--- src/rtl/mig1_run_ctrl.sv ---
// mig1_run_ctrl: run/reset sequencer for the Mig1 core.
// Stretches the system reset into an active-low core reset (HOLD), clocks
// the core for RUN_CYCLES enabled cycles (RUN), then parks in DONE.
// Every output is a register loaded from the next-state logic below.
`timescale 1ns/1ps

module mig1_run_ctrl #(
  parameter int HOLD_CYCLES = 4,   // core reset low time after reset deasserts
  parameter int RUN_CYCLES  = 10,  // enabled cycles before DONE; 0 = forever
  parameter int CNT_W       = 16   // hold/run counter width
) (
  input  logic             clk,
  input  logic             reset,
  input  logic             halt,
  input  logic             restart,
  output logic             core_reset_n,
  output logic             core_clk_en,
  output logic             run_active,
  output logic             done,
  output logic [CNT_W-1:0] run_count
);

  typedef enum logic [1:0] {
    ST_HOLD = 2'd0,
    ST_RUN  = 2'd1,
    ST_DONE = 2'd2
  } state_t;

  localparam logic [CNT_W-1:0] HOLD_LAST   = CNT_W'(HOLD_CYCLES - 1);
  localparam logic [CNT_W-1:0] RUN_LAST    = CNT_W'(RUN_CYCLES);
  localparam bit               RUN_FOREVER = (RUN_CYCLES == 0);

  state_t           state, state_nx;
  logic [CNT_W-1:0] hold_cnt, hold_cnt_nx;
  logic [CNT_W-1:0] run_count_nx;
  logic [CNT_W-1:0] run_inc;
  logic             core_reset_n_nx;
  logic             core_clk_en_nx;
  logic             run_active_nx;
  logic             done_nx;

  // Wraps naturally at 2^CNT_W, which is what run-forever mode relies on.
  assign run_inc = run_count + CNT_W'(1);

  // Next-state and next-output decode; restart outranks halt, halt outranks counting.
  always_comb begin
    // NOTE: every signal gets a default before the case so no path leaves
    // it unassigned; an unassigned path in always_comb infers a latch.
    state_nx        = state;
    hold_cnt_nx     = hold_cnt;
    run_count_nx    = run_count;
    core_reset_n_nx = core_reset_n;
    core_clk_en_nx  = core_clk_en;
    run_active_nx   = run_active;
    done_nx         = done;

    case (state)
      ST_HOLD: begin
        // The core is clocked while held in reset; halt/restart are ignored.
        core_reset_n_nx = 1'b0;
        core_clk_en_nx  = 1'b1;
        run_active_nx   = 1'b0;
        done_nx         = 1'b0;
        if (hold_cnt == HOLD_LAST) begin
          state_nx        = ST_RUN;
          core_reset_n_nx = 1'b1;
          hold_cnt_nx     = '0;
        end else begin
          hold_cnt_nx = hold_cnt + CNT_W'(1);
        end
      end

      ST_RUN: begin
        core_reset_n_nx = 1'b1;
        done_nx         = 1'b0;
        if (restart) begin
          state_nx        = ST_HOLD;
          hold_cnt_nx     = '0;
          run_count_nx    = '0;
          core_reset_n_nx = 1'b0;
          core_clk_en_nx  = 1'b1;
          run_active_nx   = 1'b0;
        end else if (halt) begin
          // Pausing drops the enable and freezes the count.
          core_clk_en_nx = 1'b0;
          run_active_nx  = 1'b0;
        end else begin
          run_count_nx = run_inc;
          if (!RUN_FOREVER && run_inc == RUN_LAST) begin
            state_nx       = ST_DONE;
            done_nx        = 1'b1;
            core_clk_en_nx = 1'b0;
            run_active_nx  = 1'b0;
          end else begin
            core_clk_en_nx = 1'b1;
            run_active_nx  = 1'b1;
          end
        end
      end

      ST_DONE: begin
        // Parked: run_count stays at RUN_CYCLES until a restart.
        core_reset_n_nx = 1'b1;
        core_clk_en_nx  = 1'b0;
        run_active_nx   = 1'b0;
        done_nx         = 1'b1;
        if (restart) begin
          state_nx        = ST_HOLD;
          hold_cnt_nx     = '0;
          run_count_nx    = '0;
          core_reset_n_nx = 1'b0;
          core_clk_en_nx  = 1'b1;
          done_nx         = 1'b0;
        end
      end

      default: begin
        state_nx        = ST_HOLD;
        hold_cnt_nx     = '0;
        run_count_nx    = '0;
        core_reset_n_nx = 1'b0;
        core_clk_en_nx  = 1'b0;
        run_active_nx   = 1'b0;
        done_nx         = 1'b0;
      end
    endcase
  end

  // State and output registers with synchronous active-high reset.
  always_ff @(posedge clk) begin
    // NOTE: non-blocking assignments so every register samples the values
    // from before this edge, independent of statement order.
    if (reset) begin
      state        <= ST_HOLD;
      hold_cnt     <= '0;
      run_count    <= '0;
      core_reset_n <= 1'b0;
      core_clk_en  <= 1'b0;
      run_active   <= 1'b0;
      done         <= 1'b0;
    end else begin
      state        <= state_nx;
      hold_cnt     <= hold_cnt_nx;
      run_count    <= run_count_nx;
      core_reset_n <= core_reset_n_nx;
      core_clk_en  <= core_clk_en_nx;
      run_active   <= run_active_nx;
      done         <= done_nx;
    end
  end

  // Parameter legality and output invariants (ignored by synthesis).
  a_hold_min: assert property (@(posedge clk) HOLD_CYCLES >= 1);
  a_run_fits: assert property (@(posedge clk) 64'(RUN_CYCLES) < (64'd1 << CNT_W));
  a_excl:     assert property (@(posedge clk) disable iff (reset) !(done && run_active));
  a_rst_idle: assert property (@(posedge clk) disable iff (reset) (!core_reset_n) |-> !run_active);

endmodule

--- config.mk ---
export PLATFORM = asap7
export DESIGN_NAME = mig1_run_ctrl
export DESIGN_NICKNAME = d
export VERILOG_FILES = /design/src/rtl/mig1_run_ctrl.sv
export SDC_FILE = /design/constraint.sdc
export NUM_CORES = 1
export LEC_CHECK = 0
export BUFFER_PORTS_ARGS = -buffer_cell BUFx4_ASAP7_75t_R
export CAP_MARGIN = 20
export CORE_UTILIZATION = 25
export CORNER = WC
export DETAILED_ROUTE_END_ITERATION = 12
export PLACE_DENSITY = 0.47
export SLEW_MARGIN = 20
export SYNTH_ARGS = -nofsm -noshare
export SYNTH_HDL_FRONTEND = slang
export SYNTH_SLANG_ARGS = --single-unit
--- constraint.sdc ---
# times in ps, capacitances in fF
create_clock -name clk -period 560 [get_ports clk]
set_clock_uncertainty 10 [all_clocks]
set_input_delay 112 -clock clk [delete_from_list [all_inputs] [get_ports clk]]
set_output_delay 112 -clock clk [all_outputs]
set_load 10 [all_outputs]
=== After elaboration in Yosys (flattened, before gate mapping) ===
Cells that the tools add are included.

* Register bits: 38
* Input port bits: 4
* Word-level logic and storage cells: 49

* $add $sub $neg: 2
* Eq/ne operators: 9
* Muxes and demuxes: 24
* Bitwise logic cells: 2
* Reduce and logical (&&, ||, !) cells: 5

{| class="wikitable"
|+ Operators by type and width
! kind !! number
|-
| $mux W16 || 4
|-
| $pmux W16 S3 || 1
|-
| $add A16 B1 Y16 const B || 2
|-
| $pmux W16 S2 || 1
|-
| $eq A16 B2 Y1 const B || 1
|-
| $eq A16 B4 Y1 const B || 1
|-
| $mux W2 || 5
|-
| $mux W1 || 9
|-
| $ne A3 B3 Y1 const B || 2
|-
| $pmux W2 S3 || 1
|-
| $ne A2 B2 Y1 const B || 2
|-
| $pmux W1 S2 || 2
|-
| $reduce_and A4 Y1 || 1
|-
| $pmux W1 S3 || 1
|-
| $reduce_and A3 Y1 || 1
|-
| $reduce_or A3 Y1 || 1
|-
| $eq A2 B1 Y1 const B || 1
|-
| $eq A2 B2 Y1 const B || 1
|-
| $logic_not A2 Y1 || 1
|-
| $ne A2 B1 Y1 const B || 1
|-
| $not A1 Y1 || 2
|-
| $reduce_or A2 Y1 || 1
|}

=== Logic depth before layout (Yosys ltp) ===
Gate-level depths: netlist of run 1.

* Depth after elaboration: 6
* Gate-level depth with buffers: 8
* Mapped depth without buffers: 5

=== Worst setup path after synthesis of run 1 ===
Ideal clock, no wire load.

* Kind: reg2reg
* Start point: register run_count[0]
* End point: register state[0]
* Setup time: 30.0 ps
* Data arrival time: 431.7 ps
* Setup slack: 88.3 ps
* Stages on the path, launching flop included: 8
* Path buffers: 2
* Period minus slack after synthesis: 471.7 ps
* Cells stage by stage: DFFHQNx1 OR4x2 BUFx2 NOR3x1 XNOR2x2 OA211x2 BUFx6f AOI21x1

* Word-level cells in the longest chain between the ends: 4

{| class="wikitable"
|+ RTL lines
! item !! line !! source
|-
| start, declared || 20 || <nowiki>output logic [CNT_W-1:0] run_count</nowiki>
|-
| start signal, assigned || 144 || <nowiki>run_count <= run_count_nx;</nowiki>
|-
| $add A16 B1 Y16 || 43 || <nowiki>assign run_inc = run_count + CNT_W'(1);</nowiki>
|-
| $eq A16 B4 Y1 || 89 || <nowiki>if (!RUN_FOREVER && run_inc == RUN_LAST) begin</nowiki>
|-
| $ne A3 B3 Y1 (no line) || - ||
|-
| $reduce_and A4 Y1 (no line) || - ||
|-
| end signal, assigned || 142 || <nowiki>state <= state_nx;</nowiki>
|-
| end, declared || 33 || <nowiki>state_t state, state_nx;</nowiki>
|}

Every way passes these cells.
A chain may end at the register's enable or synchronous reset.

=== Worst setup path after layout of run 1 ===
* Start point: register run_count[0]
* End point: register state[1]

The elaborated chain is that of the path after synthesis.

==> flow_metrics.env, run 1 <==
export IMPL_slowest_stage="OR4x2"
export IMPL_finalPower_mw=0.113
export IMPL_yosys_warnings=1
export IMPL_worst_slew_pin_slew_ps=156
export IMPL_post_route_period_util=0.885
export IMPL_clkTransAtPathRegs_ps=36
export IMPL_post_route_min_period_ps=496
export IMPL_rsz0062_at_grt="no"
export IMPL_syn_area_um2=33.8
export IMPL_die_area_um2=185
export IMPL_clkLatencyLatePin_ps=81
export IMPL_synth_nets=280
export IMPL_rows=42
export IMPL_syn_to_final_growth_pct=12.4
export IMPL_initial_core_util=0.258
export IMPL_worstSetupStartpointType="register"
export IMPL_m2_length_um=303
export IMPL_crit_family="simple AND/OR/NAND/NOR gates"
export IMPL_syn_inst=276
export IMPL_finalSetupTns_ps=0
export IMPL_dr_wl_m4_um=28
export IMPL_cts_num_sinks=38
export IMPL_synthAdderAreaFrac=0
export IMPL_yosysSeqAreaShare=0.328
export IMPL_via_count=2397
export IMPL_ys_ff_latch=38
export IMPL_grt_first_pass_wirelength_um=1080
export IMPL_crit_required_ps=613
export IMPL_synth_area_top_cells="DFFHQNx1 (33%), OA21x2 (5.7%), AO21x1 (5.2%), OR3x1 (4.9%), OAI21x1 (4.8%)"
export IMPL_cts_hold_fix_buffers=0
export IMPL_die_w_um=13.6
export IMPL_port_buffers=23
export IMPL_critPathKind="register to register"
export IMPL_gr_total_overflow=0
export IMPL_cp_max_fo=14
export IMPL_drive_gt1_frac=0.294
export IMPL_peakVddDrop_mv=0.843
export IMPL_wl_um=665
export IMPL_track_usage=0.0463
export IMPL_postCtsSetupBuffers=0
export IMPL_cpPeakStageDelay_ps=118
export IMPL_slew_headroom=0.513
export IMPL_hold_violations=0
export IMPL_cts_tree="built"
export IMPL_m3_length_um=309
export IMPL_yosys_area_top_type="DFFHQNx1"
export IMPL_yosysTopAreaCellShare=0.328
export IMPL_p_leak_nw=531
export IMPL_clockRootBuffer="BUFx4"
export IMPL_via_per_inst=6.36
export IMPL_drv_cap=0
export IMPL_io_pins=24
export IMPL_crit_path_end_kind="register"
export IMPL_max_freq_mhz=2020
export IMPL_arrival_ps=549
export IMPL_synth_xor_area_frac=0.0143
export IMPL_final_area_um2=38.0
export IMPL_path_cells="OR4x2 -> NOR3x1 -> AND5x1 -> OA211x2 -> AO31x2"
export IMPL_fillers=617
export IMPL_place_area_um2=37.2
export IMPL_antenna_cells=0
export IMPL_setup_viol=0
export IMPL_numCtsBuffers=5
export IMPL_wl_per_cell_um=1.76
export IMPL_power_density_nw_per_um2=2980
export IMPL_synth_distinct_cells=32
export IMPL_drt_iter0_markers=57
export IMPL_cp_num_buf_inv=0
export IMPL_core_um2=131
export IMPL_status="complete, no violations"
export IMPL_place_gp_congestion=0.520
export IMPL_syn_avg_cell_area_um2=0.122
export IMPL_synth_compound_area_frac=0.302
export IMPL_fin_nets=296
export IMPL_postCtsResizedCells=0
export IMPL_post_dp_hpwl_um=486
export IMPL_htreeDepth=2
export IMPL_post_synth_and_or_nand_nor_area_fraction=0.256
export IMPL_ant_nets=0
export IMPL_final_cell_mix="DFFHQNx1 (38), INVx1 (37), BUFx4 (28)"
export IMPL_min_path_type="input port to register"
export IMPL_layout_commonest_cell="DFFHQNx1"
export IMPL_synth_comb_area_leader="compound AO/OA/AOI/OAI gates"
export IMPL_final_max_slew_violation_count=0
export IMPL_clk_path_buf_depth=2
export IMPL_grt_max_degree=15
export IMPL_fp_dieH_um=13.6
export IMPL_drtPass1Iterations=4
export IMPL_remaining_drc_errors=0
export IMPL_grt_pass1_vias=2247
final cells by class:
| cell class | count | area [um^2] | area share |
|---|---|---|---|
| clock buffers | 7 | 0.656 | 0.0173 |
| flip-flops and latches | 38 | 11.1 | 0.292 |
| clock inverters | 1 | 0.0729 | 0.00192 |
| inverters | 37 | 1.62 | 0.0426 |
| repair buffers | 29 | 2.78 | 0.0734 |
| multi-input cells | 181 | 19.3 | 0.508 |
| well taps | 84 | 2.45 | 0.0645 |
kinds of logic (layout without fill, tap and decap cells):
logic type / after synthesis / count (layout)
AOI/OAI and AO/OA: 87 / 87
buffers and inverters: 57 / 74
xor gates and xnor gates: 3 / 3
DFF: 38 / 38
and+or+nand+nor: 91 / 91
Yosys cell counts:
| master | n |
|---|---|
| BUFx3 | 1 |
| AOI21x1 | 12 |
| OA221x2 | 1 |
| AND2x2 | 8 |
| XOR2x2 | 1 |
| OA31x2 | 3 |
| OR4x1 | 11 |
| AO31x2 | 2 |
| OA21x2 | 19 |
| NOR3x1 | 4 |
| AND4x1 | 7 |
| NOR2x1 | 9 |
| AO32x1 | 6 |
| NAND2x1 | 8 |
| AND5x1 | 2 |
| XNOR2x2 | 2 |
| AO221x1 | 1 |
| BUFx6f | 4 |
| OR2x2 | 7 |
| OR5x1 | 1 |
| OR3x1 | 19 |
| AOI221x1 | 1 |
| OAI22x1 | 2 |
| INVx1 | 37 |
| DFFHQNx1 | 38 |
| OAI21x1 | 14 |
| AO21x1 | 20 |
| OA211x2 | 5 |
| BUFx2 | 15 |
| AND3x1 | 14 |
| AOI211x1 | 1 |
| OR4x2 | 1 |
per-layer routing:
metal | track usage | part of all wire | up-vias
M1 | - | - | 1004
M2 | 0.110 | 0.46 | 1284
M6 | 0 | 0 | 0
M7 | 0 | 0 | -
M4 | 0.00984 | 0.042 | 23
M3 | 0.0872 | 0.46 | 86
M5 | 0.0194 | 0.036 | 0
worst paths after layout:
kind / cells past startpoint / slack (ps) / to / from
worst max-delay path: 5 / 64 / state[1] / run_count[0]
worst min-delay path: 2 / 63 / hold_cnt[12] / reset
worst max register to register: 5 / 64 / state[1] / run_count[0]
worst min register to register: 1 / 71 / run_count[15] / run_count[15]
stage by stage:
stage          hold WS (ps)  std cells  setup slack (ps)   util
2_1_floorplan          68.5        276              88.3      -
3_3_place_gp           71.6        369              71.5  0.284
3_5_place_dp           72.1        369              65.6  0.284
4_1_cts                61.8        377              63.4  0.290
5_1_grt                61.4        377              46.8  0.290
6_report               63.2        377              64.2  0.290
state kept, by name (all words and copies together) (netlist names):
signal        flops
run_active        1
done              1
run_count        16
core_reset_n      1
state             2
hold_cnt         16
core_clk_en       1
power breakdown:
group	total, mW	internal (mW)	switching (mW)
registers	0.0648	0.0638	0.000848
logic	0.0108	0.00437	0.00599
clock network	0.0376	0.0159	0.0216
Note: power is estimated with default switching activity, not from simulation.
==> run 2: changes to the inputs <==
--- a/config.mk
+++ b/config.mk
@@ -7,11 +7,10 @@
 export LEC_CHECK = 0
 export BUFFER_PORTS_ARGS = -buffer_cell BUFx4_ASAP7_75t_R
 export CAP_MARGIN = 20
-export CORE_UTILIZATION = 25
+export CORE_UTILIZATION = 59
 export CORNER = WC
 export DETAILED_ROUTE_END_ITERATION = 12
-export PLACE_DENSITY = 0.47
-export SLEW_MARGIN = 20
+export PLACE_DENSITY = 0.86
 export SYNTH_ARGS = -nofsm -noshare
 export SYNTH_HDL_FRONTEND = slang
 export SYNTH_SLANG_ARGS = --single-unit
==> run 2 against run 1 <==
  * Cell area fell by 2.7%
  * Combinational power barely moved
  * Global-route usage rose by 3.3 points
  * Critical path depth unchanged
  * Cell count fell by 8.5%
  * Sequential power hardly changed
  * Core utilization rose by 39 points
  * Register-to-register slack worse by 6 ps
  * Power is 2.2% lower
  * Critical endpoint unchanged
  * Largest power group unchanged
  * Highest routed layer unchanged
==> flow_metrics.env, run 2 (synthesis results as in run 1) <==
export IMPL_arrival_ps=551
export IMPL_critPathKind="register to register"
export IMPL_power_density_nw_per_um2=3000
export IMPL_post_route_min_period_ps=502
export IMPL_fp_dieH_um=9.56
export IMPL_slew_headroom=0.447
export IMPL_fin_hold_ws_ps=56.1
export IMPL_final_cell_mix="DFFHQNx1 (38), INVx1 (37), BUFx4 (23)"
export IMPL_final_max_slew_violation_count=0
export IMPL_via_per_inst=7.19
export IMPL_core_um2=54.7
export IMPL_place_gp_congestion=0.530
export IMPL_grt_pass1_vias=2210
export IMPL_clockRootBuffer="BUFx2"
export IMPL_fin_nets=294
export IMPL_die_w_um=9.56
export IMPL_wl_um=570
export IMPL_min_path_type="input port to register"
export IMPL_layout_commonest_cell="DFFHQNx1"
export IMPL_status="complete, no violations"
export IMPL_postCtsResizedCells=0
export IMPL_syn_to_final_growth_pct=9.37
export IMPL_numCtsBuffers=5
export IMPL_worstSetupStartpointType="register"
export IMPL_finalPower_mw=0.111
export IMPL_switchingPower_mw=0.0274
export IMPL_grt_first_pass_wirelength_um=946
export IMPL_drv_cap=0
export IMPL_antenna_cells=0
export IMPL_cts_hold_fix_buffers=0
export IMPL_finalSetupTns_ps=0
export IMPL_intPower_mw=0.0826
export IMPL_track_usage=0.0797
export IMPL_die_area_um2=91.5
export IMPL_drtPass1Iterations=3
export IMPL_peakVddDrop_mv=0.911
export IMPL_drt_iter0_markers=60
export IMPL_cts_tree="built"
export IMPL_clkPwrFrac=0.320
export IMPL_crit_path_end_kind="register"
export IMPL_drive_gt1_frac=0.289
export IMPL_clkTransAtPathRegs_ps=56
export IMPL_via_count=2479
export IMPL_gr_total_overflow=0
export IMPL_htreeDepth=2
export IMPL_io_pins=24
export IMPL_largestRegisters="hold_cnt (16), run_count (16), state (2)"
export IMPL_cp_max_fo=14
export IMPL_setup_viol=0
export IMPL_comb_power_share=0.096
export IMPL_post_route_period_util=0.896
export IMPL_postCtsSetupBuffers=0
export IMPL_sequentialPowerShare=0.584
export IMPL_clk_path_buf_depth=2
export IMPL_switching_share=0.248
export IMPL_grt_max_degree=15
export IMPL_ant_nets=0
export IMPL_hold_violations=0
export IMPL_clkLatencyLatePin_ps=80
export IMPL_port_buffers=23
export IMPL_initial_core_util=0.617
export IMPL_post_dp_hpwl_um=421
export IMPL_crit_required_ps=609
export IMPL_max_freq_mhz=1990
export IMPL_cts_num_sinks=38
export IMPL_rows=27
export IMPL_p_leak_nw=527
export IMPL_wl_per_cell_um=1.65
export IMPL_remaining_drc_errors=0
export IMPL_rsz0062_at_grt="no"
export IMPL_worst_slew_pin_slew_ps=177
-- run 2: cell types whose count changed in the layout (fill, tap and decap cells not counted), sizes merged --
cell and delta:
BUF -1, INV -1
-- run 2: metrics by stage --
step	instances	instance area (um^2)	utilization	worst slack, ps
6_report	345	36.9	0.675	58.3
4_1_cts	345	36.9	0.675	61.7
3_3_place_gp	337	36.2	0.662	74.3
5_1_grt	345	36.9	0.675	45.5
2_1_floorplan	276	33.8	-	88.3
3_5_place_dp	337	36.2	0.662	69.2
-- run 2: area by class of cell --
type	instances	area, um^2
Sequential cell	38	11.1
Tap cell	54	1.57
Multi-Input combinational cell	181	19.3
Timing Repair Buffer	27	2.64
Fill cell	302	17.8
Inverter	37	1.62
Clock buffer	8	0.714
-- run 2: critical path, cell delays in order (launching register included) --
cell      delay (ps)
DFFHQNx1         111
OR4x2            118
NOR3x1            66
AND5x1            75
OA211x2           61
AO31x2            37
-- run 2: worst paths after layout --
check | from | endpoint | slack, ps | cells past startpoint
worst max-delay path | run_count[0] | state[1] | 58 | 5
worst min-delay path | reset | hold_cnt[5] | 56 | 2
worst max register to register | run_count[0] | state[1] | 58 | 5
worst min register to register | run_count[15] | run_count[15] | 72 | 1
-- run 2: per-layer routing --
metal  up-vias  global-route usage  wire, um
M1        1000                   -         -
M2        1333               0.190       234
M3         131               0.147       267
M4          15              0.0312        56
M5           0              0.0197        11
M6           0                   0         0
M7           -                   0         0
-- run 2: power groups by stage --
stage / logic, mW / registers, mW / clock network (mW)
CTS: 0.0106 / 0.0646 / 0.0357
finish: 0.0106 / 0.0646 / 0.0354
floorplan: 0.00905 / 0.0671 / 0
detailed placement: 0.0106 / 0.0673 / 0
global placement: 0.0105 / 0.0673 / 0
global route: 0.0111 / 0.0646 / 0.0370
==> run 3: changes to the inputs <==
==> constraint.sdc (replaced) <==
# times in ps, capacitances in fF
create_clock -name clk -period 560 [get_ports clk]
set_clock_uncertainty 10 [all_clocks]
set_input_delay 28 -clock clk [delete_from_list [all_inputs] [get_ports clk]]
set_output_delay 28 -clock clk [all_outputs]
set_load 10 [all_outputs]
==> run 3 against run 2 <==
  * Critical path depth unchanged
  * Power increased by 1.4%
  * Sequential share of layout area decreased by 0.27 points
  * Cell count increased by 1.2%
  * Register-to-register slack about the same
  * Worst hold slack got worse by 53 ps
  * Via count increased by 1.1%
  * Highest routed layer unchanged
==> flow_metrics.env, run 3 (synthesis results as in run 1) <==
export IMPL_power_density_nw_per_um2=3010
export IMPL_final_max_slew_violation_count=0
export IMPL_drt_iter0_markers=29
export IMPL_cp_max_fo=14
export IMPL_crit_required_ps=607
export IMPL_clkLatencyLatePin_ps=79
export IMPL_cpPeakStageDelay_ps=118
export IMPL_clk_path_buf_depth=2
export IMPL_cp_num_buf_inv=0
export IMPL_crit_path_end_kind="register"
export IMPL_max_freq_mhz=2000
export IMPL_rsz0062_at_grt="no"
export IMPL_grt_use_m4=0.0271
export IMPL_final_seq_area_um2=11.1
export IMPL_post_route_period_util=0.895
export IMPL_top_usage_layer="M2"
export IMPL_finalPower_mw=0.112
export IMPL_ant_nets=0
export IMPL_antenna_cells=0
export IMPL_rows=27
export IMPL_drive_gt1_frac=0.298
export IMPL_layout_commonest_cell="DFFHQNx1"
export IMPL_fillers=284
export IMPL_peakVddDrop_mv=0.997
export IMPL_hold_violations=0
export IMPL_status="complete, no violations"
export IMPL_clockRootBuffer="BUFx2"
export IMPL_wl_um=577
export IMPL_place_gp_congestion=0.517
export IMPL_track_usage=0.0841
export IMPL_grt_first_pass_wirelength_um=995
export IMPL_wl_per_cell_um=1.65
export IMPL_postCtsResizedCells=0
export IMPL_setup_viol=0
export IMPL_post_dp_hpwl_um=426
export IMPL_worst_slew_pin_slew_ps=170
export IMPL_syn_to_final_growth_pct=10.4
export IMPL_drtPass1Iterations=3
export IMPL_utilization=0.681
export IMPL_via_count=2506
export IMPL_p_leak_nw=532
export IMPL_io_pins=24
export IMPL_final_cell_mix="DFFHQNx1 (38), INVx1 (37), BUFx4 (23)"
export IMPL_core_um2=54.7
export IMPL_multiInputGateArea_um2=19.3
export IMPL_gr_total_overflow=0
export IMPL_slowest_stage="OR4x2"
export IMPL_die_w_um=9.56
export IMPL_die_area_um2=91.5
export IMPL_post_route_min_period_ps=501
export IMPL_grt_m3_usage=0.158
export IMPL_postCtsSetupBuffers=0
export IMPL_path_cells="OR4x2 -> NOR3x1 -> AND5x1 -> OA211x2 -> AO31x2"
export IMPL_grt_max_degree=15
export IMPL_grtUsagem2=0.204
export IMPL_fp_dieH_um=9.56
export IMPL_clkTransAtPathRegs_ps=53
export IMPL_arrival_ps=548
export IMPL_min_path_type="input port to register"
export IMPL_initial_core_util=0.617
export IMPL_largestRegisters="hold_cnt (16), run_count (16), state (2)"
export IMPL_fin_nets=298
export IMPL_slew_headroom=0.468
export IMPL_numCtsBuffers=5
export IMPL_port_buffers=23
export IMPL_cts_tree="built"
export IMPL_remaining_drc_errors=0
export IMPL_grt_pass1_vias=2296
export IMPL_crit_family="simple AND/OR/NAND/NOR gates"
export IMPL_cts_num_sinks=38
export IMPL_finalSetupTns_ps=0
export IMPL_critPathKind="register to register"
export IMPL_htreeDepth=2
export IMPL_drv_cap=0
export IMPL_via_per_inst=7.18
export IMPL_worstSetupStartpointType="register"
==> run 3: power by group <==
part	internal, mW	leakage (nW)	switching, mW
Clock	0.0169	11.8	0.0198
Sequential	0.0636	96.6	0.000703
Combinational	0.00456	424	0.00608
==> run 3: routing by layer <==
metal  vias up  routed length (um)
M1        1008                   -
M2        1361                 241
M3         122                 272
M4          15                  52
M5           0                  10
M6           0                   0
M7           -                   0
==> run 3: worst register-to-register path, delay by kind of cell, from the launching register on <==
kind               cells  stage delay (ps)
DFF                    1              112
AOI/OAI and AO/OA      2               99
and+or+nand+nor        3              261
==> run 3: layout make-up <==
cell class,count,area share
sequential,38,0.297
clock buffer,8,0.0204
tap,54,0.0423
multi-input combinational,181,0.518
timing repair buffer,31,0.0787
inverter,37,0.0434
==> run 3: what timing repair did <==
action / CTS / global route
setup endpoints to repair: 0 / 0
hold endpoints to repair: 11 / 0
hold buffers: 4 / 0
==> run 3: final timing paths <==
| check | start | endpoint | slack [ps] | cells after the start |
|---|---|---|---|---|
| min | halt | run_count[13] | 3 | 3 |
| max reg2reg | run_count[0] | done | 59 | 5 |
| min reg2reg | run_count[15] | run_count[15] | 74 | 1 |
| max | run_count[0] | done | 59 | 5 |
==> run 3: metrics by stage <==
step                      cells  worst slack, ps  cell area (um^2)  hold WS (ps)
after CTS                   349             58.8              37.3          2.36
after detailed placement    337             68.0              36.2          70.3
after floorplan             276             88.3              33.8          36.3
final                       349             58.8              37.3          3.05
after global routing        349             45.9              37.3        0.0211
after global placement      337             76.9              36.2          69.5
